$ cat config.mk
export PLATFORM = asap7
export DESIGN_NAME = mips_cpu_fetch_ctrl
export DESIGN_NICKNAME = d
export VERILOG_FILES = /design/src/rtl/mips_cpu_pkg.sv /design/src/rtl/mips_cpu_fetch_pcreg.sv /design/src/rtl/mips_cpu_fetch_ctrl.sv
export SDC_FILE = /design/constraint.sdc
export NUM_CORES = 1
export LEC_CHECK = 0
export BUFFER_PORTS_ARGS = -buffer_cell BUFx2_ASAP7_75t_R
export CAP_MARGIN = 10
export CORE_ASPECT_RATIO = 1.5
export CORE_UTILIZATION = 50
export CORNER = WC
export DETAILED_ROUTE_END_ITERATION = 6
export GPL_TIMING_DRIVEN = 0
export PLACE_DENSITY_LB_ADDON = 0.2
export RECOVER_POWER = 50
export SYNTH_ARGS = -nofsm -noshare
export SYNTH_HDL_FRONTEND = slang
export SYNTH_SLANG_ARGS = --single-unit
$ cat constraint.sdc
# times in ps, capacitances in fF
create_clock -name clk -period 1700 [get_ports clk]
set_clock_uncertainty 15 [all_clocks]
set_input_delay 0 -clock clk [delete_from_list [all_inputs] [get_ports clk]]
set_output_delay 0 -clock clk [all_outputs]
set_load 10 [all_outputs]
$ cat src/rtl/mips_cpu_pkg.sv
// Shared definitions for the MIPS CPU instruction-fetch path:
// sequencer state encoding, reset vector and halt address.
package mips_cpu_pkg;

   typedef enum logic [1:0] {
      ST_IDLE  = 2'd0,
      ST_FETCH = 2'd1,
      ST_EXEC  = 2'd2,
      ST_HALT  = 2'd3
   } fetch_state_t;

   localparam logic [31:0] RESET_VECTOR_DEFAULT = 32'hBFC0_0000;
   localparam logic [31:0] HALT_ADDR            = 32'h0000_0000;
   localparam logic [31:0] INSTR_BYTES          = 32'd4;

   // True when an address can hold an instruction (low two bits clear).
   function automatic logic is_word_aligned(input logic [31:0] addr);
      return (addr[1:0] == 2'b00);
   endfunction

endpackage

$ cat src/rtl/mips_cpu_fetch_pcreg.sv
// Architectural pc/npc register pair. On each advance the pc takes the
// old npc, and the npc takes either the redirect target or npc+4. This
// pairing is what gives MIPS its single branch delay slot.
module mips_cpu_fetch_pcreg
   import mips_cpu_pkg::*;
#(
   parameter logic [31:0] RESET_VECTOR = RESET_VECTOR_DEFAULT
) (
   input  logic        clk,
   input  logic        rst_n,
   input  logic        i_advance,
   input  logic        i_redirect_valid,
   input  logic [31:0] i_redirect_target,
   output logic [31:0] o_pc,
   output logic [31:0] o_npc
);

   logic [31:0] r_pc;
   logic [31:0] r_npc;
   logic [31:0] w_npc_next;

   // Redirect mux; the +4 path wraps modulo 2^32, so FFFF_FFFC steps to 0.
   always_comb begin
      w_npc_next = r_npc + INSTR_BYTES;
      if (i_redirect_valid) begin
         w_npc_next = i_redirect_target;
      end
   end

   // The pc/npc pair shifts forward only on an enabled commit.
   always_ff @(posedge clk or negedge rst_n) begin
      if (!rst_n) begin
         r_pc  <= RESET_VECTOR;
         r_npc <= RESET_VECTOR + INSTR_BYTES;
      end else if (i_advance) begin
         r_pc  <= r_npc;
         r_npc <= w_npc_next;
      end
   end

   assign o_pc  = r_pc;
   assign o_npc = r_npc;

endmodule

$ cat src/rtl/mips_cpu_fetch_ctrl.sv
// Instruction-fetch sequencer. Fetches one word per instruction from the
// instruction bus (wait-request handshake), presents it to decode for a
// single commit cycle and steps pc/npc with delay-slot semantics. Control
// transfer to address 0, or a misaligned redirect, halts the core.
module mips_cpu_fetch_ctrl
   import mips_cpu_pkg::*;
#(
   parameter logic [31:0] RESET_VECTOR = RESET_VECTOR_DEFAULT
) (
   input  logic        clk,
   input  logic        rst_n,
   output logic        instr_read,
   output logic [31:0] instr_address,
   input  logic        instr_waitrequest,
   input  logic [31:0] instr_readdata,
   input  logic        stall,
   input  logic        redirect_valid,
   input  logic [31:0] redirect_target,
   output logic [31:0] instr_out,
   output logic        instr_valid,
   output logic [31:0] pc_out,
   output logic        active,
   output logic        fetch_err
);

   fetch_state_t r_state;
   fetch_state_t w_state_next;

   logic [31:0] r_instr;
   logic        r_fetch_err;

   logic        w_accept;
   logic        w_commit;
   logic        w_advance;
   logic        w_misaligned;
   logic [31:0] w_pc;
   logic [31:0] w_npc;

   assign w_accept  = (r_state == ST_FETCH) && !instr_waitrequest;
   assign w_commit  = (r_state == ST_EXEC) && !stall;
   // Once a misaligned redirect has been seen, the delay slot commits
   // without moving pc, so the halted core keeps pointing at the slot.
   assign w_advance = w_commit && !r_fetch_err;
   assign w_misaligned = w_advance && redirect_valid &&
                         !is_word_aligned(redirect_target);

   mips_cpu_fetch_pcreg #(
      .RESET_VECTOR (RESET_VECTOR)
   ) u_pcreg (
      .clk               (clk),
      .rst_n             (rst_n),
      .i_advance         (w_advance),
      .i_redirect_valid  (redirect_valid),
      .i_redirect_target (redirect_target),
      .o_pc              (w_pc),
      .o_npc             (w_npc)
   );

   // Sequencer state register.
   always_ff @(posedge clk or negedge rst_n) begin
      if (!rst_n) begin
         r_state <= ST_IDLE;
      end else begin
         r_state <= w_state_next;
      end
   end

   // Next-state logic. The post-commit pc is the current npc, so the halt
   // decision looks at npc before the pair shifts.
   always_comb begin
      w_state_next = r_state;
      case (r_state)
         ST_IDLE: begin
            w_state_next = ST_FETCH;
         end
         ST_FETCH: begin
            if (!instr_waitrequest) begin
               w_state_next = ST_EXEC;
            end
         end
         ST_EXEC: begin
            if (!stall) begin
               if (r_fetch_err || (w_npc == HALT_ADDR)) begin
                  w_state_next = ST_HALT;
               end else begin
                  w_state_next = ST_FETCH;
               end
            end
         end
         ST_HALT: begin
            w_state_next = ST_HALT;
         end
         default: begin
            w_state_next = ST_IDLE;
         end
      endcase
   end

   // Capture the instruction word on the accepting edge of the fetch.
   always_ff @(posedge clk or negedge rst_n) begin
      if (!rst_n) begin
         r_instr <= '0;
      end else if (w_accept) begin
         r_instr <= instr_readdata;
      end
   end

   // Sticky misaligned-redirect flag, cleared only by reset.
   always_ff @(posedge clk or negedge rst_n) begin
      if (!rst_n) begin
         r_fetch_err <= 1'b0;
      end else if (w_misaligned) begin
         r_fetch_err <= 1'b1;
      end
   end

   // Outputs come from registers or are decoded from state only.
   assign instr_read    = (r_state == ST_FETCH);
   assign instr_valid   = (r_state == ST_EXEC);
   assign active        = (r_state == ST_FETCH) || (r_state == ST_EXEC);
   assign instr_address = w_pc;
   assign pc_out        = w_pc;
   assign instr_out     = r_instr;
   assign fetch_err     = r_fetch_err;

endmodule

==> metrics.yaml, run 1 <==
clocking:
  cts.reportedPaths.clkPinSlew_ps: 46
  cts.sinks: 99
  clk_path_buf_depth: 2
  numCtsBuffers: 9
  cts_tree: "built"
  cts_root_buffer: "BUFx4"
  insertion_delay_ps: 99
  h-tree-depth: 3
yosys:
  synth.avg_cell_area_um2: 0.136
  netlist-cell-type-count: 28
  synth_commonest_cells: "99 x DFFASRHQNx1, 85 x INVx1, 67 x BUFx2"
  ys_top_cells_by_area: "DFFASRHQNx1 48%, OA21x2 6.5%, BUFx2 6.2%"
  synth_comb_area_leader: "simple AND/OR/NAND/NOR gates"
  synth-compound-area-share_pct: 18.4
  synth_most_common_cell: "DFFASRHQNx1"
  yosys.area_share.simple_pct: 21.9
  yosys.area_share.xor_xnor_pct: 0.204
  netlist_area_um2: 78.6
  ys_seq_elements: 99
  synth_top_cell_area_share_pct: 47.7
  ys_warn_count: 1
  synthArstFlopShare_pct: 100
  ys.flop_type: "DFFASRHQNx1"
  yosysTopAreaCell: "DFFASRHQNx1"
  syn_inst: 580
  synthAdderAreaFrac_pct: 0
  seq_area_frac_synth_pct: 47.7
die:
  io_pins: 169
  core_um2: 154
  die_x_um: 12.2
  initial_utilization_pct: 50.9
  rows: 56
  die-area_um2: 212
  die_height_um: 17.4
worst_setup_path:
  critical_path_arrival_ps: 678
  path_class: "flop to flop"
  end_kind: "flop"
  rr_worst_depth: 8
  worstPathRequired_ps: 1787
  cp_top_family: "simple AND/OR/NAND/NOR gates"
  path_cells: "OR4x1, BUFx6f, OR5x1, BUFx6f, OR4x1, OR4x1, OA211x2, BUFx6f"
  cp_num_buf_inv: 3
  max_stage_delay_ps: 136
  cpMaxStageDelayCell: "DFFASRHQNx1"
  cp_num_cells: 8
  cp_max_fo: 9
  startpoint_type: "flop"
placed_design:
  routabilityCongestion: 0.546
  place_ws_ps: 1119
  io_buffers: 168
  dp_hpwl_um: 1530
power_and_ir_drop:
  total_power_uw: 376
  power.density_nw_per_um2: 3180
  ir_drop_v: 0.00224
  p_leak_nw: 1170
detailed_routing:
  dr.pass1.iters: 3
  wl_per_cell_um: 1.92
  drtIter0Drc: 185
  antenna_left: 0
  drc: 0
  drt-vias-per-instance: 6.23
  routed-via-count: 7596
  wl_m4_um: 251
  drt-m2-wl_um: 704
  dr_wl_m3_um: 1320
  drt-total-wl_um: 2340
timing:
  setup_violations: 0
  tns_ps: 0
  rsz0062_at_grt: "no"
  tightest_slew_ps: 323
  hold_viol_final: 0
  maxSlewHeadroom_pct: -0.983
  period_share_pct: 34.8
  fin_hold_ws_ps: 0.976
  fin_crit_ps: 591
  fin_ws_ps: 1109
  slew_viol_final: 46
  fmax_mhz: 1690
run_status:
  violations: "max-slew violations"
  status: "finished with violations"
layout:
  fill_cells: 759
  nNetsFinal: 1171
  syn_to_final_growth_pct: 50.4
  drive_gt1_share_pct: 51.9
  num_antenna_cells: 0
  post-route-util_pct: 76.6
min_path:
  worst_hold_path_type: "primary input to flop"
  hold_path_depth: 6
job:
  cap_violations: 0
grt:
  grt_use_total_pct: 12.7
  overflow: 0
  grt_pass1_wl_um: 3500
  grt_max_degree: 46
  grt_pass1_vias: 7213
## state kept, by name, summed over array words and instances (netlist names)
register       count
instr_out         32
u_pcreg.o_npc     32
u_pcreg.o_pc      32
r_state            2
fetch_err          1
## power by group
group | total, mW | switching (mW) | internal, mW | leakage, nW
Clock | 0.0305 | 0.0196 | 0.0109 | 27.9
Sequential | 0.112 | 0.0221 | 0.0892 | 238
Combinational | 0.234 | 0.153 | 0.0798 | 902
Total | 0.376 | 0.195 | 0.180 | 1170
## repair_timing
action | CTS | global route
endpoints found under the setup margin | 0 | 0
hold buffers | 198 | 45
setup buffers | 0 | 0
hold endpoints to repair | 120 | 39
resized for setup | 0 | 0
## per-stage QoR
step | instances | area, um2
after detailed placement | 960 | 99.2
after global routing | 1219 | 118
after CTS | 1174 | 116
final | 1219 | 118
after floorplan | 678 | 82.9
after global placement | 958 | 98.4
## path summary, 6_finish.rpt
path | startpoint | endpoint | slack [ps]
max reg2reg | u_pcreg.o_npc[3] | u_pcreg.o_npc[23] | 1109
min | stall | r_state[0] | 1
max | u_pcreg.o_npc[3] | u_pcreg.o_npc[23] | 1109
min reg2reg | u_pcreg.o_pc[8] | u_pcreg.o_pc[8] | 94
min in group asynchronous | rst_n | instr_out[29] | 14
max in group asynchronous | rst_n | u_pcreg.o_npc[31] | 1186
## layout by cell type, fill, tap and decap left out, drive strengths merged, types with 3 or more instances in the layout
cell / instances
AND3: 4
OA211: 3
AO22: 8
NAND2: 44
INV: 90
OA21: 50
AO21: 50
OR2: 9
AND5: 5
NAND3: 3
OR5: 10
AO32: 3
AOI22: 6
TIEHI: 99
DFFASRHQN: 99
NOR2: 42
AND4: 12
OAI21: 12
OR4: 16
AND2: 11
OR3: 27
BUF: 494
OAI22: 3
## worst min-delay path: cells and delay by family
family	cells	cell delay, ps
buffers and inverters	5	127
AOI/OAI and AO/OA	1	14
## per-layer routing
metal / vias to the layer above / track usage, % / part of all wire (%)
M6: 0 / 0 / 0
M4: 92 / 2.69 / 11
M2: 4038 / 25.3 / 30
M5: 0 / 3.13 / 3.0
M1: 2836 / - / -
M7: - / 0 / 0
M3: 630 / 29.9 / 56
## area by class of cell
cell class	instances	area, um2	area share [%]
Buffer	71	5.47	4.63
Clock buffer	10	1.09	0.925
Clock inverter	6	0.802	0.678
Inverter	85	3.72	3.15
Multi-Input combinational cell	324	31.9	27.0
Sequential cell	99	37.5	31.8
Tap cell	112	3.27	2.76
Tie cell	99	4.33	3.66
Timing Repair Buffer	413	30.1	25.5
## logic make-up (layout without fill, tap and decap cells)
kind of cell,after synthesis,count (layout)
flops,99,99
buf+inv,156,585
xor+xnor,1,1
simple gates,184,184
compound gates,139,139
other cells,1,99
Note: power is estimated with default switching activity, not from simulation.
==> run 2, diff against run 1 <==
Settings changed: CORE_UTILIZATION 50 to 49.
Clock period 1700 ps to 540 ps, I/O delays scaled along.
==> run 2 against run 1 <==
Against the previous run:
- the run now ends clean
- critical path depth shrank 2
- wire length shrank 4.7%
- via count shrank 0.55%
- clock power grew to 3.2 times the previous value
- setup slack lost 1100 ps
- sequential share of layout area shrank 0.11 points
- power grew to 3.1 times the previous value
- clock-buffer cell count grew 1
- cell count grew 0.82%
- utilization shrank 1.9 points
- register-to-register slack lost 1100 ps
==> metrics.yaml, run 2 (synthesis results as in run 1) <==
min_path:
  hold_start: "redirect_valid"
  worst_hold_path_type: "primary input to flop"
  hold_path_depth: 5
die:
  initial_utilization_pct: 49.5
  core_um2: 159
  rows: 57
  die-area_um2: 216
  die_x_um: 12.3
  die_height_um: 17.5
  io_pins: 169
layout:
  syn_to_final_growth_pct: 50.9
  final_cell_mix: "488 x BUFx2, 99 x DFFASRHQNx1, 99 x TIEHIx1"
  nNetsFinal: 1180
  layout_commonest_cell: "BUFx2"
  drive_gt1_share_pct: 52.3
  num_antenna_cells: 0
timing:
  slew_viol_final: 0
  tightest_slew_ps: 232
  fin_hold_ws_ps: 2.52
  rsz0062_at_grt: "no"
  fin_crit_ps: 531
  setup_violations: 0
  tns_ps: 0
  hold_viol_final: 0
  fmax_mhz: 1880
  period_share_pct: 98.4
  maxSlewHeadroom_pct: 27.4
detailed_routing:
  drt-vias-per-instance: 6.15
  drtIter0Drc: 135
  wl_per_cell_um: 1.82
  drt-total-wl_um: 2230
  dr.pass1.iters: 4
  antenna_left: 0
  drc: 0
  routed-via-count: 7554
placed_design:
  io_buffers: 168
  routabilityCongestion: 0.529
  dp_hpwl_um: 1470
worst_setup_path:
  end_kind: "flop"
  cp_max_fo: 7
  startpoint_type: "flop"
  critical_path_arrival_ps: 588
  r2r_start: "u_pcreg.o_npc[17]"
  path_class: "flop to flop"
  rr_worst_depth: 6
  crit_start: "u_pcreg.o_npc[17]"
  worstPathRequired_ps: 596
power_and_ir_drop:
  power.density_nw_per_um2: 9960
  p_leak_nw: 1170
  total_power_mw: 1.18
  ir_drop_v: 0.00694
grt:
  grt_pass1_vias: 7122
  grt_pass1_wl_um: 3360
  overflow: 0
  grt_use_total_pct: 12.0
  grt_max_degree: 37
clocking:
  cts_tree: "built"
  clk_path_buf_depth: 2
  cts.sinks: 99
  insertion_delay_ps: 99
  cts.reportedPaths.clkPinSlew_ps: 48
  h-tree-depth: 3
  cts_root_buffer: "BUFx4"
  numCtsBuffers: 9
run_status:
  status: "complete, no violations"
job:
  cap_violations: 0
[run 2: cell types whose count changed in the layout (fill, tap and decap cells not counted)]
cell and change:
BUFx10 +1, BUFx2 +9, BUFx3 +2, BUFx6f -2
CKINVDCx6p67 -1, INVx3 -2, INVx4 +1, INVx5 -1
INVx6 +1, OR3x1 -1, OR3x2 +1
[run 2: path summary, 6_finish.rpt]
check | endpoint | slack (ps)
worst max register to register | u_pcreg.o_npc[24] | 9
worst min register to register | u_pcreg.o_pc[5] | 94
worst min-delay path | u_pcreg.o_npc[22] | 3
worst max-delay path | u_pcreg.o_npc[24] | 9
min in group asynchronous | instr_out[30] | 63
max in group asynchronous | u_pcreg.o_npc[27] | 46
[run 2: stage by stage]
stage | setup WS [ps] | area, um2 | std cells | util, %
floorplan | -15.8 | 82.9 | 678 | -
global placement | -33.7 | 98.5 | 960 | 62.0
detailed placement | -37.2 | 99.2 | 962 | 62.5
CTS | 0.0541 | 116 | 1180 | 72.9
global route | 0.222 | 119 | 1229 | 74.7
finish | 8.68 | 119 | 1229 | 74.7
[run 2: critical path, cell delays in order (launching register included)]
cell         delay, ps
DFFASRHQNx1        129
OR3x1               76
OR5x1               83
BUFx6f              33
OR3x1               76
NAND3x1             44
AND4x1              49
[run 2: layer usage]
| metal | global-route usage (%) | up-vias | routed length, um |
|---|---|---|---|
| M4 | 2.31 | 99 | 226 |
| M3 | 28.0 | 587 | 1240 |
| M7 | 0 | - | 0 |
| M6 | 0 | 0 | 0 |
| M1 | - | 2853 | - |
| M2 | 23.6 | 4015 | 685 |
| M5 | 4.01 | 0 | 86 |
[run 2: power breakdown]
group / switching (mW) / internal, mW
Sequential: 0.0624 / 0.281
Clock: 0.0585 / 0.0384
Combinational: 0.485 / 0.255
[run 2: cell type report]
cell class	count	area, um2
Fill cell	790	40.1
Sequential cell	99	37.5
Multi-Input combinational cell	324	31.9
Timing Repair Buffer	425	31.0
Buffer	68	5.12
Tie cell	99	4.33
Inverter	85	3.72
Tap cell	114	3.32
Clock buffer	11	1.30
Clock inverter	4	0.408
[run 2: what timing repair did]
action	in CTS	in global routing
endpoints found under the setup margin	7	9
hold buffers	198	44
setup buffers	7	6
hold endpoints to repair	130	42
pin swaps	5	6
==> run 3, diff against run 2 <==
Settings changed: CORE_UTILIZATION 49 to 50, CTS_BUF_LIST from default to BUFx8_ASAP7_75t_R.
Clock period 540 ps to 500 ps, I/O delays scaled along.
==> run 3 against run 2 <==
Against the previous run:
- non-clock buffer count is 53 lower
- largest cell class unchanged
- hold slack better by 0.51 ps
- clock power is 27% higher
- setup slack worse by 6.4 ps
- global-route usage is 0.45 points higher
- utilization is 0.062 points lower
- cell area is 2.9% lower
- wire length is 2.4% lower
- die area is 1.7% lower
- sequential power is 5.8% higher
- largest power group unchanged
- via count is 2.6% lower
- sequential cell count stayed put
==> metrics.yaml, run 3 (synthesis results as in run 1) <==
detailed_routing:
  drtIter0Drc: 149
  routed-via-count: 7356
  drt-vias-per-instance: 6.26
  dr.max_layer_used: "M5"
  drt-total-wl_um: 2180
  drc: 0
  dr_wl_m3_um: 1190
  dr.pass1.iters: 4
  drt-m2-wl_um: 652
  antenna_left: 0
  wl_per_cell_um: 1.86
  wl_m4_um: 242
placed_design:
  dp_hpwl_um: 1520
  placed_cells: 960
  routabilityCongestion: 0.543
  io_buffers: 168
timing:
  fin_crit_ps: 498
  setup_violations: 0
  slew_viol_final: 0
  rsz0062_at_grt: "yes"
  fmax_mhz: 2010
  tightest_slew_ps: 265
  period_share_pct: 99.5
  maxSlewHeadroom_pct: 17.2
  fin_hold_ws_ps: 3.03
  hold_viol_final: 0
clocking:
  cts.reportedPaths.clkPinSlew_ps: 30
  cts.sinks: 99
  cts_tree: "built"
  clk_path_buf_depth: 2
  insertion_delay_ps: 80
  numCtsBuffers: 9
  h-tree-depth: 3
  cts_root_buffer: "BUFx8"
power_and_ir_drop:
  ir_drop_v: 0.00722
  p_leak_nw: 1130
  power.density_nw_per_um2: 11200
die:
  core_um2: 154
  die_height_um: 17.4
  die_x_um: 12.2
  io_pins: 169
  rows: 56
  die-area_um2: 212
  initial_utilization_pct: 50.9
min_path:
  min_to: "u_pcreg.o_npc[26]"
  hold_start: "redirect_target[26]"
  hold_path_depth: 4
  worst_hold_path_type: "primary input to flop"
layout:
  layout_commonest_cell: "BUFx2"
  syn_to_final_growth_pct: 46.6
  nNetsFinal: 1127
  drive_gt1_share_pct: 49.8
  layoutNonFillerInstCount: 1175
  num_antenna_cells: 0
  final_cell_mix: "435 x BUFx2, 99 x DFFASRHQNx1, 99 x TIEHIx1"
worst_setup_path:
  timing.reg2reg.setup_slack_ps: 2
  rr_worst_depth: 5
  critical_path_arrival_ps: 533
  r2r-end: "u_pcreg.o_npc[31]"
  worstPathRequired_ps: 535
  startpoint_type: "flop"
  end_kind: "flop"
  cp_max_fo: 5
  r2r_start: "u_pcreg.o_npc[17]"
  path_class: "flop to flop"
grt:
  grt_pass1_wl_um: 3430
  overflow: 0
  grt_max_degree: 38
  grt_pass1_vias: 7106
  grt_use_total_pct: 12.4
run_status:
  status: "complete, no violations"
job:
  cap_violations: 0
-- run 3: layer usage --
layer / global-route usage (%) / up-vias
M3: 28.4 / 600
M6: 0 / 0
M7: 0 / -
M1: - / 2748
M4: 3.13 / 106
M2: 24.6 / 3902
M5: 4.03 / 0
-- run 3: worst max path at each step --
stage	from	endpoint	slack [ps]
after global placement	u_pcreg.o_npc[3]	u_pcreg.o_npc[23]	-73
after detailed placement	u_pcreg.o_npc[3]	u_pcreg.o_npc[23]	-79
after floorplan	u_pcreg.o_npc[2]	u_pcreg.o_npc[23]	-56
after global routing	u_pcreg.o_npc[17]	u_pcreg.o_npc[31]	-6
final	u_pcreg.o_npc[17]	u_pcreg.o_npc[31]	2
after CTS	u_pcreg.o_npc[2]	u_pcreg.o_npc[28]	-27
-- run 3: what timing repair did --
action / in CTS / in global routing
hold buffers: 175 / 0
setup buffers: 16 / 12
gates resized for setup: 2 / 2
pin swaps: 12 / 7
endpoints found under the setup margin: 12 / 15
endpoints found under the hold margin: 128 / 0
-- run 3: per-stage QoR --
stage	cell area, um2	setup TNS (ps)	utilization, %	total power [mW]	worst slack (ps)
floorplan	82.9	-180	-	0.950	-55.8
global placement	98.4	-330	63.8	1.09	-72.9
detailed placement	99.1	-377	64.2	1.10	-78.6
CTS	115	-152	74.6	1.29	-27.0
global route	115	-6.69	74.7	1.33	-6.02
finish	115	0	74.7	1.29	2.28
-- run 3: where the power goes --
part           total (mW)  switching, mW  internal, mW
logic               0.807          0.533         0.273
registers           0.363         0.0579         0.305
clock network       0.123         0.0653        0.0578
-- run 3: layout make-up --
type,instances,area [um2]
Clock inverter,6,0.496
Fill cell,808,39.1
Tie cell,99,4.33
Timing Repair Buffer,373,27.2
Tap cell,112,3.27
Clock buffer,10,1.75
Sequential cell,99,37.5
Inverter,85,3.72
Buffer,67,5.04
Multi-Input combinational cell,324,31.9
-- run 3: critical path: stages (launching register included) --
cell	delay [ps]
DFFASRHQNx1	108
OR3x1	68
OR5x1	98
OR5x1	96
NAND3x1	32
AND4x1	49
